<file path="src/rtl/netdma_channel_arbiter_if.sv">
// Channel-side and engine-side signals of the netdma channel arbiter.
// The master modport is the arbiter; the slave modport is its environment.
interface netdma_channel_arbiter_if #(
  parameter int CH_NUM = 4
);
  localparam int CH_W = (CH_NUM > 1) ? $clog2(CH_NUM) : 1;

  logic [CH_NUM-1:0] ch_empty_i;
  logic [CH_NUM-1:0] ch_enable_i;
  logic [CH_NUM-1:0] ch_rdreq_o;
  logic              engine_fifo_empty_o;
  logic              engine_go_o;
  logic              engine_rdreq_i;
  logic [CH_W-1:0]   grant_o;
  logic              grant_valid_o;
  logic              protocol_err_o;

  modport master (
    input  ch_empty_i,
    input  ch_enable_i,
    input  engine_rdreq_i,
    output ch_rdreq_o,
    output engine_fifo_empty_o,
    output engine_go_o,
    output grant_o,
    output grant_valid_o,
    output protocol_err_o
  );

  modport slave (
    output ch_empty_i,
    output ch_enable_i,
    output engine_rdreq_i,
    input  ch_rdreq_o,
    input  engine_fifo_empty_o,
    input  engine_go_o,
    input  grant_o,
    input  grant_valid_o,
    input  protocol_err_o
  );
endinterface

</file>
<file path="src/rtl/netdma_channel_arbiter.sv">
// Round-robin arbiter sharing one netdma dispatcher engine between CH_NUM
// descriptor queues, with a per-grant burst budget and a REARB bubble per descriptor.
module netdma_channel_arbiter #(
  parameter int CH_NUM    = 4,
  parameter int MAX_BURST = 4
) (
  input  logic                     clk_i,
  input  logic                     rst_n_i,
  netdma_channel_arbiter_if.master bus
);
  localparam int CH_W = (CH_NUM > 1) ? $clog2(CH_NUM) : 1;
  localparam int BC_W = $clog2(MAX_BURST + 1);
  localparam logic [BC_W-1:0] BURST_MAX = BC_W'(MAX_BURST);
  localparam logic [CH_W-1:0] LAST_INIT = CH_W'(CH_NUM - 1);

  typedef enum logic [1:0] {
    S_IDLE,
    S_BUSY,
    S_REARB
  } state_e;

  state_e            state_q, state_d;
  logic [CH_W-1:0]   grant_q, grant_d;
  logic [CH_W-1:0]   last_q, last_d;
  logic [BC_W-1:0]   burst_cnt_q, burst_cnt_d;
  logic              perr_q, perr_d;

  logic [CH_NUM-1:0] eligible;
  logic              any_eligible;
  logic [CH_W-1:0]   rr_base;
  logic [CH_W-1:0]   rr_next;
  logic [CH_NUM-1:0] ch_rdreq;
  logic              engine_go;
  logic              engine_fifo_empty;
  logic              grant_valid;

  // First eligible channel after 'last', wrapping; 'last' itself is the final candidate.
  function automatic logic [CH_W-1:0] rr_pick(input logic [CH_W-1:0]   last,
                                              input logic [CH_NUM-1:0] elig);
    logic [CH_W-1:0] pick;
    logic [CH_W-1:0] cand;
    logic            found;
    pick  = last;
    found = 1'b0;
    for (int off = 1; off <= CH_NUM; off++) begin
      cand = CH_W'((int'(last) + off) % CH_NUM);
      if (!found && elig[cand]) begin
        pick  = cand;
        found = 1'b1;
      end
    end
    return pick;
  endfunction

  assign eligible     = bus.ch_enable_i & ~bus.ch_empty_i;
  assign any_eligible = |eligible;
  // In REARB the just-served grant becomes the new search origin.
  assign rr_base      = (state_q == S_REARB) ? grant_q : last_q;
  assign rr_next      = rr_pick(rr_base, eligible);

  always_comb begin
    state_d           = state_q;
    grant_d           = grant_q;
    last_d            = last_q;
    burst_cnt_d       = burst_cnt_q;
    perr_d            = perr_q;
    ch_rdreq          = '0;
    engine_go         = 1'b0;
    engine_fifo_empty = 1'b1;
    grant_valid       = 1'b0;

    case (state_q)
      S_IDLE: begin
        if (bus.engine_rdreq_i) begin
          perr_d = 1'b1;
        end
        if (any_eligible) begin
          grant_d     = rr_next;
          burst_cnt_d = '0;
          state_d     = S_BUSY;
        end
      end

      S_BUSY: begin
        grant_valid       = 1'b1;
        engine_go         = 1'b1;
        engine_fifo_empty = bus.ch_empty_i[grant_q];
        if (bus.engine_rdreq_i) begin
          ch_rdreq[grant_q] = 1'b1;
          if (burst_cnt_q != BURST_MAX) begin
            burst_cnt_d = burst_cnt_q + BC_W'(1);
          end
          state_d = S_REARB;
        end
      end

      S_REARB: begin
        if (bus.engine_rdreq_i) begin
          perr_d = 1'b1;
        end
        if ((burst_cnt_q < BURST_MAX) && eligible[grant_q]) begin
          state_d = S_BUSY;
        end else begin
          last_d      = grant_q;
          burst_cnt_d = '0;
          if (any_eligible) begin
            grant_d = rr_next;
            state_d = S_BUSY;
          end else begin
            state_d = S_IDLE;
          end
        end
      end

      default: begin
        state_d = S_IDLE;
      end
    endcase
  end

  always_ff @(posedge clk_i) begin
    if (!rst_n_i) begin
      state_q     <= S_IDLE;
      grant_q     <= '0;
      last_q      <= LAST_INIT;
      burst_cnt_q <= '0;
      perr_q      <= 1'b0;
    end else begin
      state_q     <= state_d;
      grant_q     <= grant_d;
      last_q      <= last_d;
      burst_cnt_q <= burst_cnt_d;
      perr_q      <= perr_d;
    end
  end

  assign bus.ch_rdreq_o          = ch_rdreq;
  assign bus.engine_go_o         = engine_go;
  assign bus.engine_fifo_empty_o = engine_fifo_empty;
  assign bus.grant_o             = grant_q;
  assign bus.grant_valid_o       = grant_valid;
  assign bus.protocol_err_o      = perr_q;

endmodule

</file>
<file path="src/flat_wrapper.sv">
// flat-port wrapper written by rule: the top's interface ports become plain ports
module netdma_channel_arbiter_flat 
#(
  parameter int CH_NUM    = 4,
  parameter int MAX_BURST = 4
)
  (clk_i, rst_n_i, bus_ch_empty_i, bus_ch_enable_i, bus_engine_rdreq_i, bus_ch_rdreq_o, bus_engine_fifo_empty_o, bus_engine_go_o, bus_grant_o, bus_grant_valid_o, bus_protocol_err_o);
  netdma_channel_arbiter_if #(.CH_NUM(CH_NUM)) bus_i ();
  input  logic clk_i;
  input  logic rst_n_i;
  input wire logic [$bits(bus_i.ch_empty_i)-1:0] bus_ch_empty_i;
  input wire logic [$bits(bus_i.ch_enable_i)-1:0] bus_ch_enable_i;
  input wire logic [$bits(bus_i.engine_rdreq_i)-1:0] bus_engine_rdreq_i;
  output wire logic [$bits(bus_i.ch_rdreq_o)-1:0] bus_ch_rdreq_o;
  output wire logic [$bits(bus_i.engine_fifo_empty_o)-1:0] bus_engine_fifo_empty_o;
  output wire logic [$bits(bus_i.engine_go_o)-1:0] bus_engine_go_o;
  output wire logic [$bits(bus_i.grant_o)-1:0] bus_grant_o;
  output wire logic [$bits(bus_i.grant_valid_o)-1:0] bus_grant_valid_o;
  output wire logic [$bits(bus_i.protocol_err_o)-1:0] bus_protocol_err_o;
  assign bus_i.ch_empty_i = bus_ch_empty_i;
  assign bus_i.ch_enable_i = bus_ch_enable_i;
  assign bus_i.engine_rdreq_i = bus_engine_rdreq_i;
  assign bus_ch_rdreq_o = bus_i.ch_rdreq_o;
  assign bus_engine_fifo_empty_o = bus_i.engine_fifo_empty_o;
  assign bus_engine_go_o = bus_i.engine_go_o;
  assign bus_grant_o = bus_i.grant_o;
  assign bus_grant_valid_o = bus_i.grant_valid_o;
  assign bus_protocol_err_o = bus_i.protocol_err_o;
  netdma_channel_arbiter #(.CH_NUM(CH_NUM), .MAX_BURST(MAX_BURST)) u_core (.clk_i(clk_i), .rst_n_i(rst_n_i), .bus(bus_i));
endmodule
</file>
<file path="config.mk">
export PLATFORM = asap7
export DESIGN_NAME = netdma_channel_arbiter_flat
export DESIGN_NICKNAME = d
export VERILOG_FILES = /design/src/rtl/netdma_channel_arbiter_if.sv /design/src/rtl/netdma_channel_arbiter.sv /design/src/flat_wrapper.sv
export SDC_FILE = /design/constraint.sdc
export NUM_CORES = 1
export LEC_CHECK = 0
export BUFFER_PORTS_ARGS = -buffer_cell BUFx2_ASAP7_75t_R
export CORE_MARGIN = 1
export CORE_UTILIZATION = 58
export CORNER = BC
export CTS_CLUSTER_DIAMETER = 40
export DETAILED_ROUTE_END_ITERATION = 8
export PLACE_DENSITY_LB_ADDON = 0.2
export SLEW_MARGIN = 10
export SYNTH_ARGS = -nofsm -noshare
export SYNTH_HDL_FRONTEND = slang
export SYNTH_SLANG_ARGS = --single-unit
</file>
<file path="constraint.sdc">
# times in ps, capacitances in fF
create_clock -name clk_i -period 340 [get_ports clk_i]
set_clock_uncertainty 20 [all_clocks]
set_input_delay 51 -clock clk_i [delete_from_list [all_inputs] [get_ports clk_i]]
set_output_delay 51 -clock clk_i [all_outputs]
set_load 2 [all_outputs]
</file>
==> results.tsv, run 1 <==
metric	value	unit
CTS tree	done	
Std-Cell Rows	17	
post_cts resized	0	
Setup TNS	0	ps
io pins	21	
Yosys warning count	1	
fin crit share	0.722	
core area	21.6	um^2
DRC	0	
crit path max fanout	11	
placed insts	165	
FF+latch area	2.92	um^2
Final GP Congestion	0.511	
CTS Hold Bufs	0	
setup repair bufs after CTS	0	
DP Wirelength	203	um
sequential share of the synthesized area	0.221	
final-layout fill cell count	132	
post-synthesis async set-or-reset flop share	0	
CP endpoint kind	output pin	
number of global-route vias before repair	1032	
synthesized area	13.2	um^2
Die ar.	45.8	um^2
WL final	252	um
Final Core Density	0.709	
commonest non-fill, non-tap cell in the layout	BUFx2	
Synth area leader	DFFHQNx1	
vias per std cell	6.62	
post-synth top area share	0.221	
critical path startpoint category	register	
Skew-Pair Late Insertion Delay	30	ps
setup violators final	0	
Hold Violations, Final	0	
P&R area growth vs syn	16.2	%
WP data arrival	175	ps
cell area power density	9620	mW/mm^2
Avg Inst Size Synth	0.113	um^2
cells after synthesis	117	
Leakage	9.32	nW
post-route ant nets	0	
average wire per standard cell	1.49	um
count of cell types in the netlist	31	
Max VDD drop	4390	uV
RSZ-0062 raised after global routing	no	
clk slew on worst S/H paths	15	ps
Port Buffer Count	20	
Top FF cell, synth	DFFHQNx1	
worst stage delay on the critical path	62	ps
CTS Buf Count	3	
root buffer cell	BUFx2	
Nets	147	
Worst-Margin Slew	87.8	ps
Pre-antenna DRT Iters	2	
Total GRT Usage	0.0721	
Synth area leaders	DFFHQNx1 22%, AO21x1 9.3%, AND2x2 6.6%, NAND2x1 5.3%, AND3x1 4.7%	
first-pass GRT wire length	409	um
post-synth net total	128	
highest-count cells in the layout ignoring fill and taps	23 x BUFx2, 14 x AO21x1, 12 x INVx1	
Vias	1119	
Max Cap Viol	0	
Sink Count	10	
Die Width	6.76	um
design area	15.3	um^2
clock buffer depth	2	
largest net degree at the start of global routing	14	
crit path kind	reg -> out	
hold slack	15.2	ps
Tmin final	246	ps
Slew headroom	0.726	
final slew viol count	0	
dpl cell area	15.0	um^2
CTS H-Tree Depth	1	
outcome	completed	
Antenna Cells	0	
area of the multi-input gates	8.76	um^2
critical path cell sequence	INVx3 > AND2x2 > AND4x1 > BUFx2	
GRT Residual Overflow	0	
fraction of layout cells with a size suffix above 1	0.407	
Die Ht	6.76	um
flops & latches, synth	10	
Starting Density	0.611	
Critical Path RT	269	ps
Final Non-Filler Cells	169	
Max Fclk	4.07	GHz
crit path max-delay cell type	DFFHQNx1	
Hold Crit Class	in -> reg	
First DRT Iteration DRCs	43	
[critical path, delay by kind of cell, from the launching register on]
| kind | cells | cell delay [ps] |
|---|---|---|
| buf+inv | 2 | 28 |
| simple gates | 2 | 51 |
| flops | 1 | 62 |
[cell usage after synthesis, types with 4 or more instances]
library cell	count
AND2x2	10
NAND2x1	8
AND3x1	7
OA21x2	5
AO21x1	14
AND4x1	5
OR3x1	5
INVx1	12
NOR2x1	5
OAI21x1	4
DFFHQNx1	10
[cell type report]
class / instances / share of cell area
inverters: 16 / 0.0543
multi-input cells: 85 / 0.573
clock buffers: 4 / 0.0219
repair buffers: 20 / 0.0953
well taps: 34 / 0.0648
flip-flops and latches: 10 / 0.191
[state kept, by name (all words and copies together) (netlist names)]
name and cells:
u_core.state_q 2, u_core.burst_cnt_q 3, u_core.bus.grant_o 2, u_core.bus.protocol_err_o 1
u_core.last_q 2
[final timing paths]
| path | from | endpoint | slack (ps) | cells after the start |
|---|---|---|---|---|
| max reg2reg | u_core.bus.grant_o[0] | u_core.bus.grant_o[1] | 116 | 6 |
| min | rst_n_i | u_core.last_q[0] | 15 | 2 |
| max | u_core.state_q[0] | bus_ch_rdreq_o[2] | 94 | 4 |
| min reg2reg | u_core.burst_cnt_q[0] | u_core.burst_cnt_q[0] | 30 | 1 |
[stage by stage]
step	power (mW)	worst slack (ps)
4_1_cts	0.147	95.3
6_report	0.147	94.5
2_1_floorplan	0.106	133
5_1_grt	0.152	90.1
3_3_place_gp	0.113	113
3_5_place_dp	0.113	112
[logic make-up after synthesis]
family	after synthesis	synth area share
buffers and inverters	22	0.113
AOI/OAI and AO/OA	38	0.330
and+or+nand+nor	45	0.310
DFF	10	0.221
xor gates and xnor gates	2	0.0255
[power breakdown]
part	internal [mW]	leakage, nW	switching (mW)	total [mW]
clock network	0.0189	0.217	0.0162	0.0351
logic	0.0289	7.56	0.0263	0.0553
registers	0.0487	1.55	0.00821	0.0569
total	0.0964	9.32	0.0507	0.147
[per-layer routing]
metal  GRT usage  routed length (um)  vias up
M6             0                   0        0
M5        0.0256                  13        0
M2         0.151                  87      584
M1             -                   -      451
M4        0.0308                  31       18
M7             0                   0        -
M3         0.144                 120       66
(Power assumes the default switching activity.)
==> run 2, diff against run 1 <==
ABC_AREA = 1   (was not set)
CORE_UTILIZATION = 51   (was 58)
clock period = 201 ps   (was 340 ps; I/O delays follow)
==> results.tsv, run 2 <==
metric	value	unit
Flop pwr share	0.217	
largest family of logic cells by synthesized area	compound AO/OA/AOI/OAI gates	
routed wl M4	31	um
CTS Buf Count	3	
PnR worst setup slack	-27.0	ps
Avg Inst Size Synth	0.110	um^2
commonest non-fill, non-tap cell in the layout	BUFx3	
post-synthesis async set-or-reset flop share	0	
Max VDD drop	8900	uV
Std-Cell Rows	20	
post-synth net total	157	
setup violators final	12	
CTS tree	done	
Nets	230	
Die ar.	58.0	um^2
Die Ht	7.62	um
Synth area leader	DFFHQNx1	
worst stage delay on the critical path	49	ps
fin crit share	1.13	
crit path kind	reg -> reg	
flops & latches, synth	10	
failing checks	negative setup slack	
DP Wirelength	304	um
WP data arrival	231	ps
RSZ-0062 raised after global routing	yes	
Comb power frac	0.630	
dominant cell by count in the synthesized netlist	INVx1	
Port Buffer Count	20	
clock power share	0.153	
Final Non-Filler Cells	258	
Skew-Pair Late Insertion Delay	30	ps
cell area power density	17100	mW/mm^2
RR Startpoint	u_core.bus.grant_o[1]	
XOR/XNOR Fraction of Synth Area	0.0199	
Cell Int Power	249	uW
highest-count cells in the layout ignoring fill and taps	39 x BUFx3, 22 x BUFx2, 21 x INVx1	
CTS H-Tree Depth	1	
average wire per standard cell	1.58	um
Leakage	17.6	nW
Hold Violations, Final	0	
hold wc startpoint	rst_n_i	
Total GRT Usage	0.0872	
count of cell types in the netlist	28	
stages on the worst setup path	10	
Hold Crit Class	in -> reg	
Simple-Gate Fraction of Synth Area	0.321	
number of global-route vias before repair	1493	
max reg flops	3	
top post-synthesis cells by count	22 x INVx1, 20 x AOI21x1, 17 x NOR2x1, 14 x AO21x1, 13 x OAI21x1	
critical path startpoint category	register	
Top reg by flops	u_core.burst_cnt_q	
First DRT Iteration DRCs	18	
total power	414	uW
worst hold stages	3	
Critical Path RT	204	ps
Crit path max-delay family	simple AND/OR/NAND/NOR gates	
Pre-antenna DRT Iters	2	
Worst-Margin Slew	37.7	ps
cells after synthesis	146	
vias per std cell	5.78	
post-route ant nets	0	
GRT Residual Overflow	0	
core area	30.0	um^2
Antenna Cells	0	
design area	24.2	um^2
Vias	1490	
clock buffer depth	2	
hold slack	2.20	ps
crit path max-delay cell type	DFFHQNx2	
M3 wire len	208	um
sequential share of the synthesized area	0.181	
dpl cell area	21.9	um^2
adder-cell share of the synthesized area	0	
root buffer cell	BUFx2	
io pins	21	
largest net degree at the start of global routing	8	
switching power	165	uW
CP endpoint kind	register	
Synth area leaders	DFFHQNx1 18%, AOI21x1 15%, OAI21x1 9.4%, NOR2x1 9.2%, AO21x1 7.6%	
Final GP Congestion	0.490	
post-synth top area share	0.181	
Slew headroom	0.882	
Top FF cell, synth	DFFHQNx1	
Compound-Gate Fraction of Synth Area	0.348	
Die Width	7.62	um
sw frac	0.399	
worst path bufs/invs	1	
P&R area growth vs syn	50.8	%
Tmin final	228	ps
outcome	finished, violations left	
DRC	0	
first-pass GRT wire length	653	um
placed insts	238	
Starting Density	0.535	
Routed M2 length	150	um
pre-CTS WS	-26.3	ps
Max Cap Viol	0	
crit path max fanout	5	
final-layout fill cell count	149	
critical path cell sequence	BUFx3 > NAND3x1 > NAND2x2 > XOR2x2 > NOR2x1 > OAI21x1 > NOR2x1 > AOI21x1 > NAND2x1 > AOI21x1	
final slew viol count	0	
Max Fclk	4.39	GHz
clk slew on worst S/H paths	17	ps
Yosys warning count	1	
reg2reg path depth	10	
Sink Count	10	
WL final	407	um
Worst setup startpoint	u_core.bus.grant_o[1]	
fraction of layout cells with a size suffix above 1	0.450	
synthesized area	16.1	um^2
run 2: through the flow:
step	setup TNS [ps]	util
after global placement	-89.6	0.731
after floorplan	-66.4	-
after global routing	-226	0.807
after detailed placement	-98.5	0.731
after CTS	-151	0.783
final	-166	0.807
run 2: path summary, 6_finish.rpt:
path,end,slack (ps)
worst min register to register,u_core.burst_cnt_q[2],26
worst max-delay path,u_core.bus.grant_o[1],-27
worst min-delay path,u_core.last_q[1],2
worst max register to register,u_core.bus.grant_o[1],-27
run 2: logic make-up (layout without fill, tap and decap cells):
logic type | after synthesis | after routing
AOI/OAI and AO/OA | 51 | 51
DFF | 10 | 10
buffers and inverters | 32 | 104
xor gates and xnor gates | 2 | 2
and+or+nand+nor | 51 | 51
run 2: layout make-up:
cell class	instances	area, um^2	share of cell area
Multi-Input combinational cell	104	11.3	0.464
Clock buffer	4	0.335	0.0138
Inverter	26	1.43	0.0589
Sequential cell	10	2.93	0.121
Tap cell	40	1.17	0.0481
Timing Repair Buffer	74	7.13	0.294
run 2: power by group through the flow:
stage / Clock [mW] / Sequential [mW] / Combinational [mW]
after floorplan: 0 / 0.0896 / 0.144
after global placement: 0 / 0.0927 / 0.211
after detailed placement: 0 / 0.0928 / 0.213
after CTS: 0.0622 / 0.0898 / 0.237
after global routing: 0.0659 / 0.0901 / 0.270
final: 0.0633 / 0.0899 / 0.261
run 2: what timing repair did:
action                                  4_1_cts  5_1_grt
gates resized for setup                      12       10
endpoints found under the hold margin         3        0
endpoints found under the setup margin       11       13
pin swaps                                    10       10
setup buffers                                 8        7
hold buffers                                  3        0
run 2: routing by layer:
layer  vias up  part of all wire  global-route usage
M3          64              0.51               0.188
M4          12             0.076              0.0163
M7           -                 0                   0
M6           0                 0                   0
M5           0             0.039              0.0317
M2         793              0.37               0.185
M1         621                 -                   -
run 2: worst reg2reg max path, stage delays in order, from the launching register on:
cell and delay (ps):
DFFHQNx2 49, BUFx3 20, NAND3x1 16, NAND2x2 14, XOR2x2 34, NOR2x1 15
OAI21x1 14, NOR2x1 10, AOI21x1 10, NAND2x1 9, AOI21x1 9
==> run 3, diff against run 2 <==
CELL_PAD_IN_SITES_DETAIL_PLACEMENT = 0   (was not set)
CELL_PAD_IN_SITES_GLOBAL_PLACEMENT = 1   (was not set)
CORE_UTILIZATION = 39   (was 51)
==> results.tsv, run 3 (same netlist as run 2, synthesis figures left out) <==
metric	value	unit
Final GP Congestion	0.483	
RSZ-0062 raised after global routing	yes	
DP Wirelength	307	um
critical path startpoint category	register	
r2r endpoint	u_core.bus.grant_o[1]	
WL final	353	um
Worst-Margin Slew	41.9	ps
FF+latch area	2.95	um^2
M3 wire len	179	um
crit path max fanout	5	
Max Fclk	4.45	GHz
io pins	21	
largest net degree at the start of global routing	8	
Max Cap Viol	0	
hold wc startpoint	bus_engine_rdreq_i	
setup violators final	11	
CTS tree	done	
Slew headroom	0.869	
first-pass GRT wire length	599	um
Std-Cell Rows	23	
Routed M2 length	135	um
Max VDD drop	3440	uV
CP endpoint kind	output pin	
critical path cell sequence	BUFx6f > NOR2x1 > BUFx3 > AO21x1 > OR4x1 > BUFx3	
PnR worst setup slack	-23.9	ps
Sink Count	10	
cell area power density	15500	mW/mm^2
highest-count cells in the layout ignoring fill and taps	47 x BUFx3, 21 x BUFx2, 20 x AOI21x1	
number of global-route vias before repair	1478	
max reg flops	3	
Antenna Cells	0	
outcome	finished, violations left	
root buffer cell	BUFx2	
Starting Density	0.406	
Critical Path Most Common Cell	BUFx3	
Hold Violations, Final	0	
flop-to-flop setup slack	-24	ps
hold slack	12.0	ps
hold path endpoint	u_core.state_q[1]	
pre-CTS WS	-27.5	ps
final-layout fill cell count	235	
fin crit share	1.12	
failing checks	negative setup slack	
commonest non-fill, non-tap cell in the layout	BUFx3	
RR Startpoint	u_core.bus.grant_o[1]	
total power	371	uW
core area	39.6	um^2
Vias	1454	
clock buffer depth	2	
CTS Buf Count	3	
final slew viol count	0	
area of the multi-input gates	11.2	um^2
Die ar.	70.9	um^2
DRC	0	
fraction of layout cells with a size suffix above 1	0.461	
Final Core Density	0.606	
post-route ant nets	0	
Tmin final	225	ps
average wire per standard cell	1.34	um
Leakage	17.0	nW
GRT Residual Overflow	0	
WP data arrival	175	ps
reg2reg path depth	10	
Hold Crit Class	in -> reg	
clk slew on worst S/H paths	15	ps
CTS H-Tree Depth	1	
Total GRT Usage	0.0671	
worst hold stages	3	
Top reg by flops	u_core.burst_cnt_q	
Setup TNS	-137	ps
Critical Path RT	151	ps
Skew-Pair Late Insertion Delay	29	ps
routed wl M4	20	um
P&R area growth vs syn	49.0	%
First DRT Iteration DRCs	10	
Port Buffer Count	20	
crit path kind	reg -> out	
Die Width	8.42	um
vias per std cell	5.53	
worst stage delay on the critical path	50	ps
Nets	230	
crit path max-delay cell type	DFFHQNx2	
Die Ht	8.42	um
Pre-antenna DRT Iters	2	
-- run 3: cell types whose count changed in the layout (fill, tap and decap cells not counted) --
cell	change
DFFHQNx1	-1
BUFx12f	+1
BUFx6f	-8
INVx5	-2
INVx2	+5
INVx6	+1
BUFx3	+8
NAND2x1	+1
BUFx4f	-1
DFFHQNx2	+1
INVx1	-3
INVx4	-1
BUFx2	-1
NAND2x2	-1
-- run 3: where the power goes --
group          leakage, nW  switching (mW)  total, mW  internal, mW
logic                 15.2           0.117      0.234         0.117
registers             1.63         0.00595     0.0909        0.0850
clock network        0.130          0.0254     0.0456        0.0201
-- run 3: repair_timing --
item	4_1_cts	5_1_grt
setup endpoints to repair	12	12
setup buffers	9	2
gates resized for setup	13	6
endpoints found under the hold margin	2	0
pin swaps	9	6
hold buffers	2	0
-- run 3: through the flow --
| stage | instances | instance area, um^2 |
|---|---|---|
| finish | 263 | 24.0 |
| global route | 263 | 24.0 |
| CTS | 262 | 23.6 |
| detailed placement | 248 | 22.1 |
| global placement | 248 | 22.1 |
| floorplan | 146 | 16.1 |
-- run 3: worst max-delay path, delay by kind of cell, from the launching register on --
kind | cells | cell delay, ps
AO/OA/AOI/OAI | 1 | 15
buffers and inverters | 3 | 47
flip-flops | 1 | 50
AND/OR/NAND/NOR | 2 | 32
-- run 3: worst max-delay path by stage --
stage,start,endpoint,slack [ps],depth (start not counted)
after floorplan,u_core.state_q[0],u_core.bus.grant_o[1],-33,11
after global placement,u_core.bus.grant_o[0],u_core.bus.grant_o[1],-27,10
after detailed placement,u_core.bus.grant_o[0],u_core.bus.grant_o[1],-28,10
after CTS,u_core.state_q[1],bus_engine_fifo_empty_o,-25,8
after global routing,u_core.state_q[1],bus_engine_fifo_empty_o,-31,8
final,u_core.bus.grant_o[1],bus_engine_fifo_empty_o,-24,6
-- run 3: layout make-up --
class	instances	share of cell area
Inverter	26	0.0590
Timing Repair Buffer	74	0.286
Multi-Input combinational cell	104	0.467
Clock buffer	3	0.00912
Tap cell	46	0.0560
Sequential cell	10	0.123
-- run 3: per-layer routing --
metal | vias to the layer above | share of wire | global-route usage
M7 | - | 0 | 0
M6 | 0 | 0 | 0
M5 | 0 | 0.051 | 0.0227
M4 | 16 | 0.057 | 0.0210
M3 | 53 | 0.51 | 0.141
M2 | 765 | 0.38 | 0.141
M1 | 620 | - | -
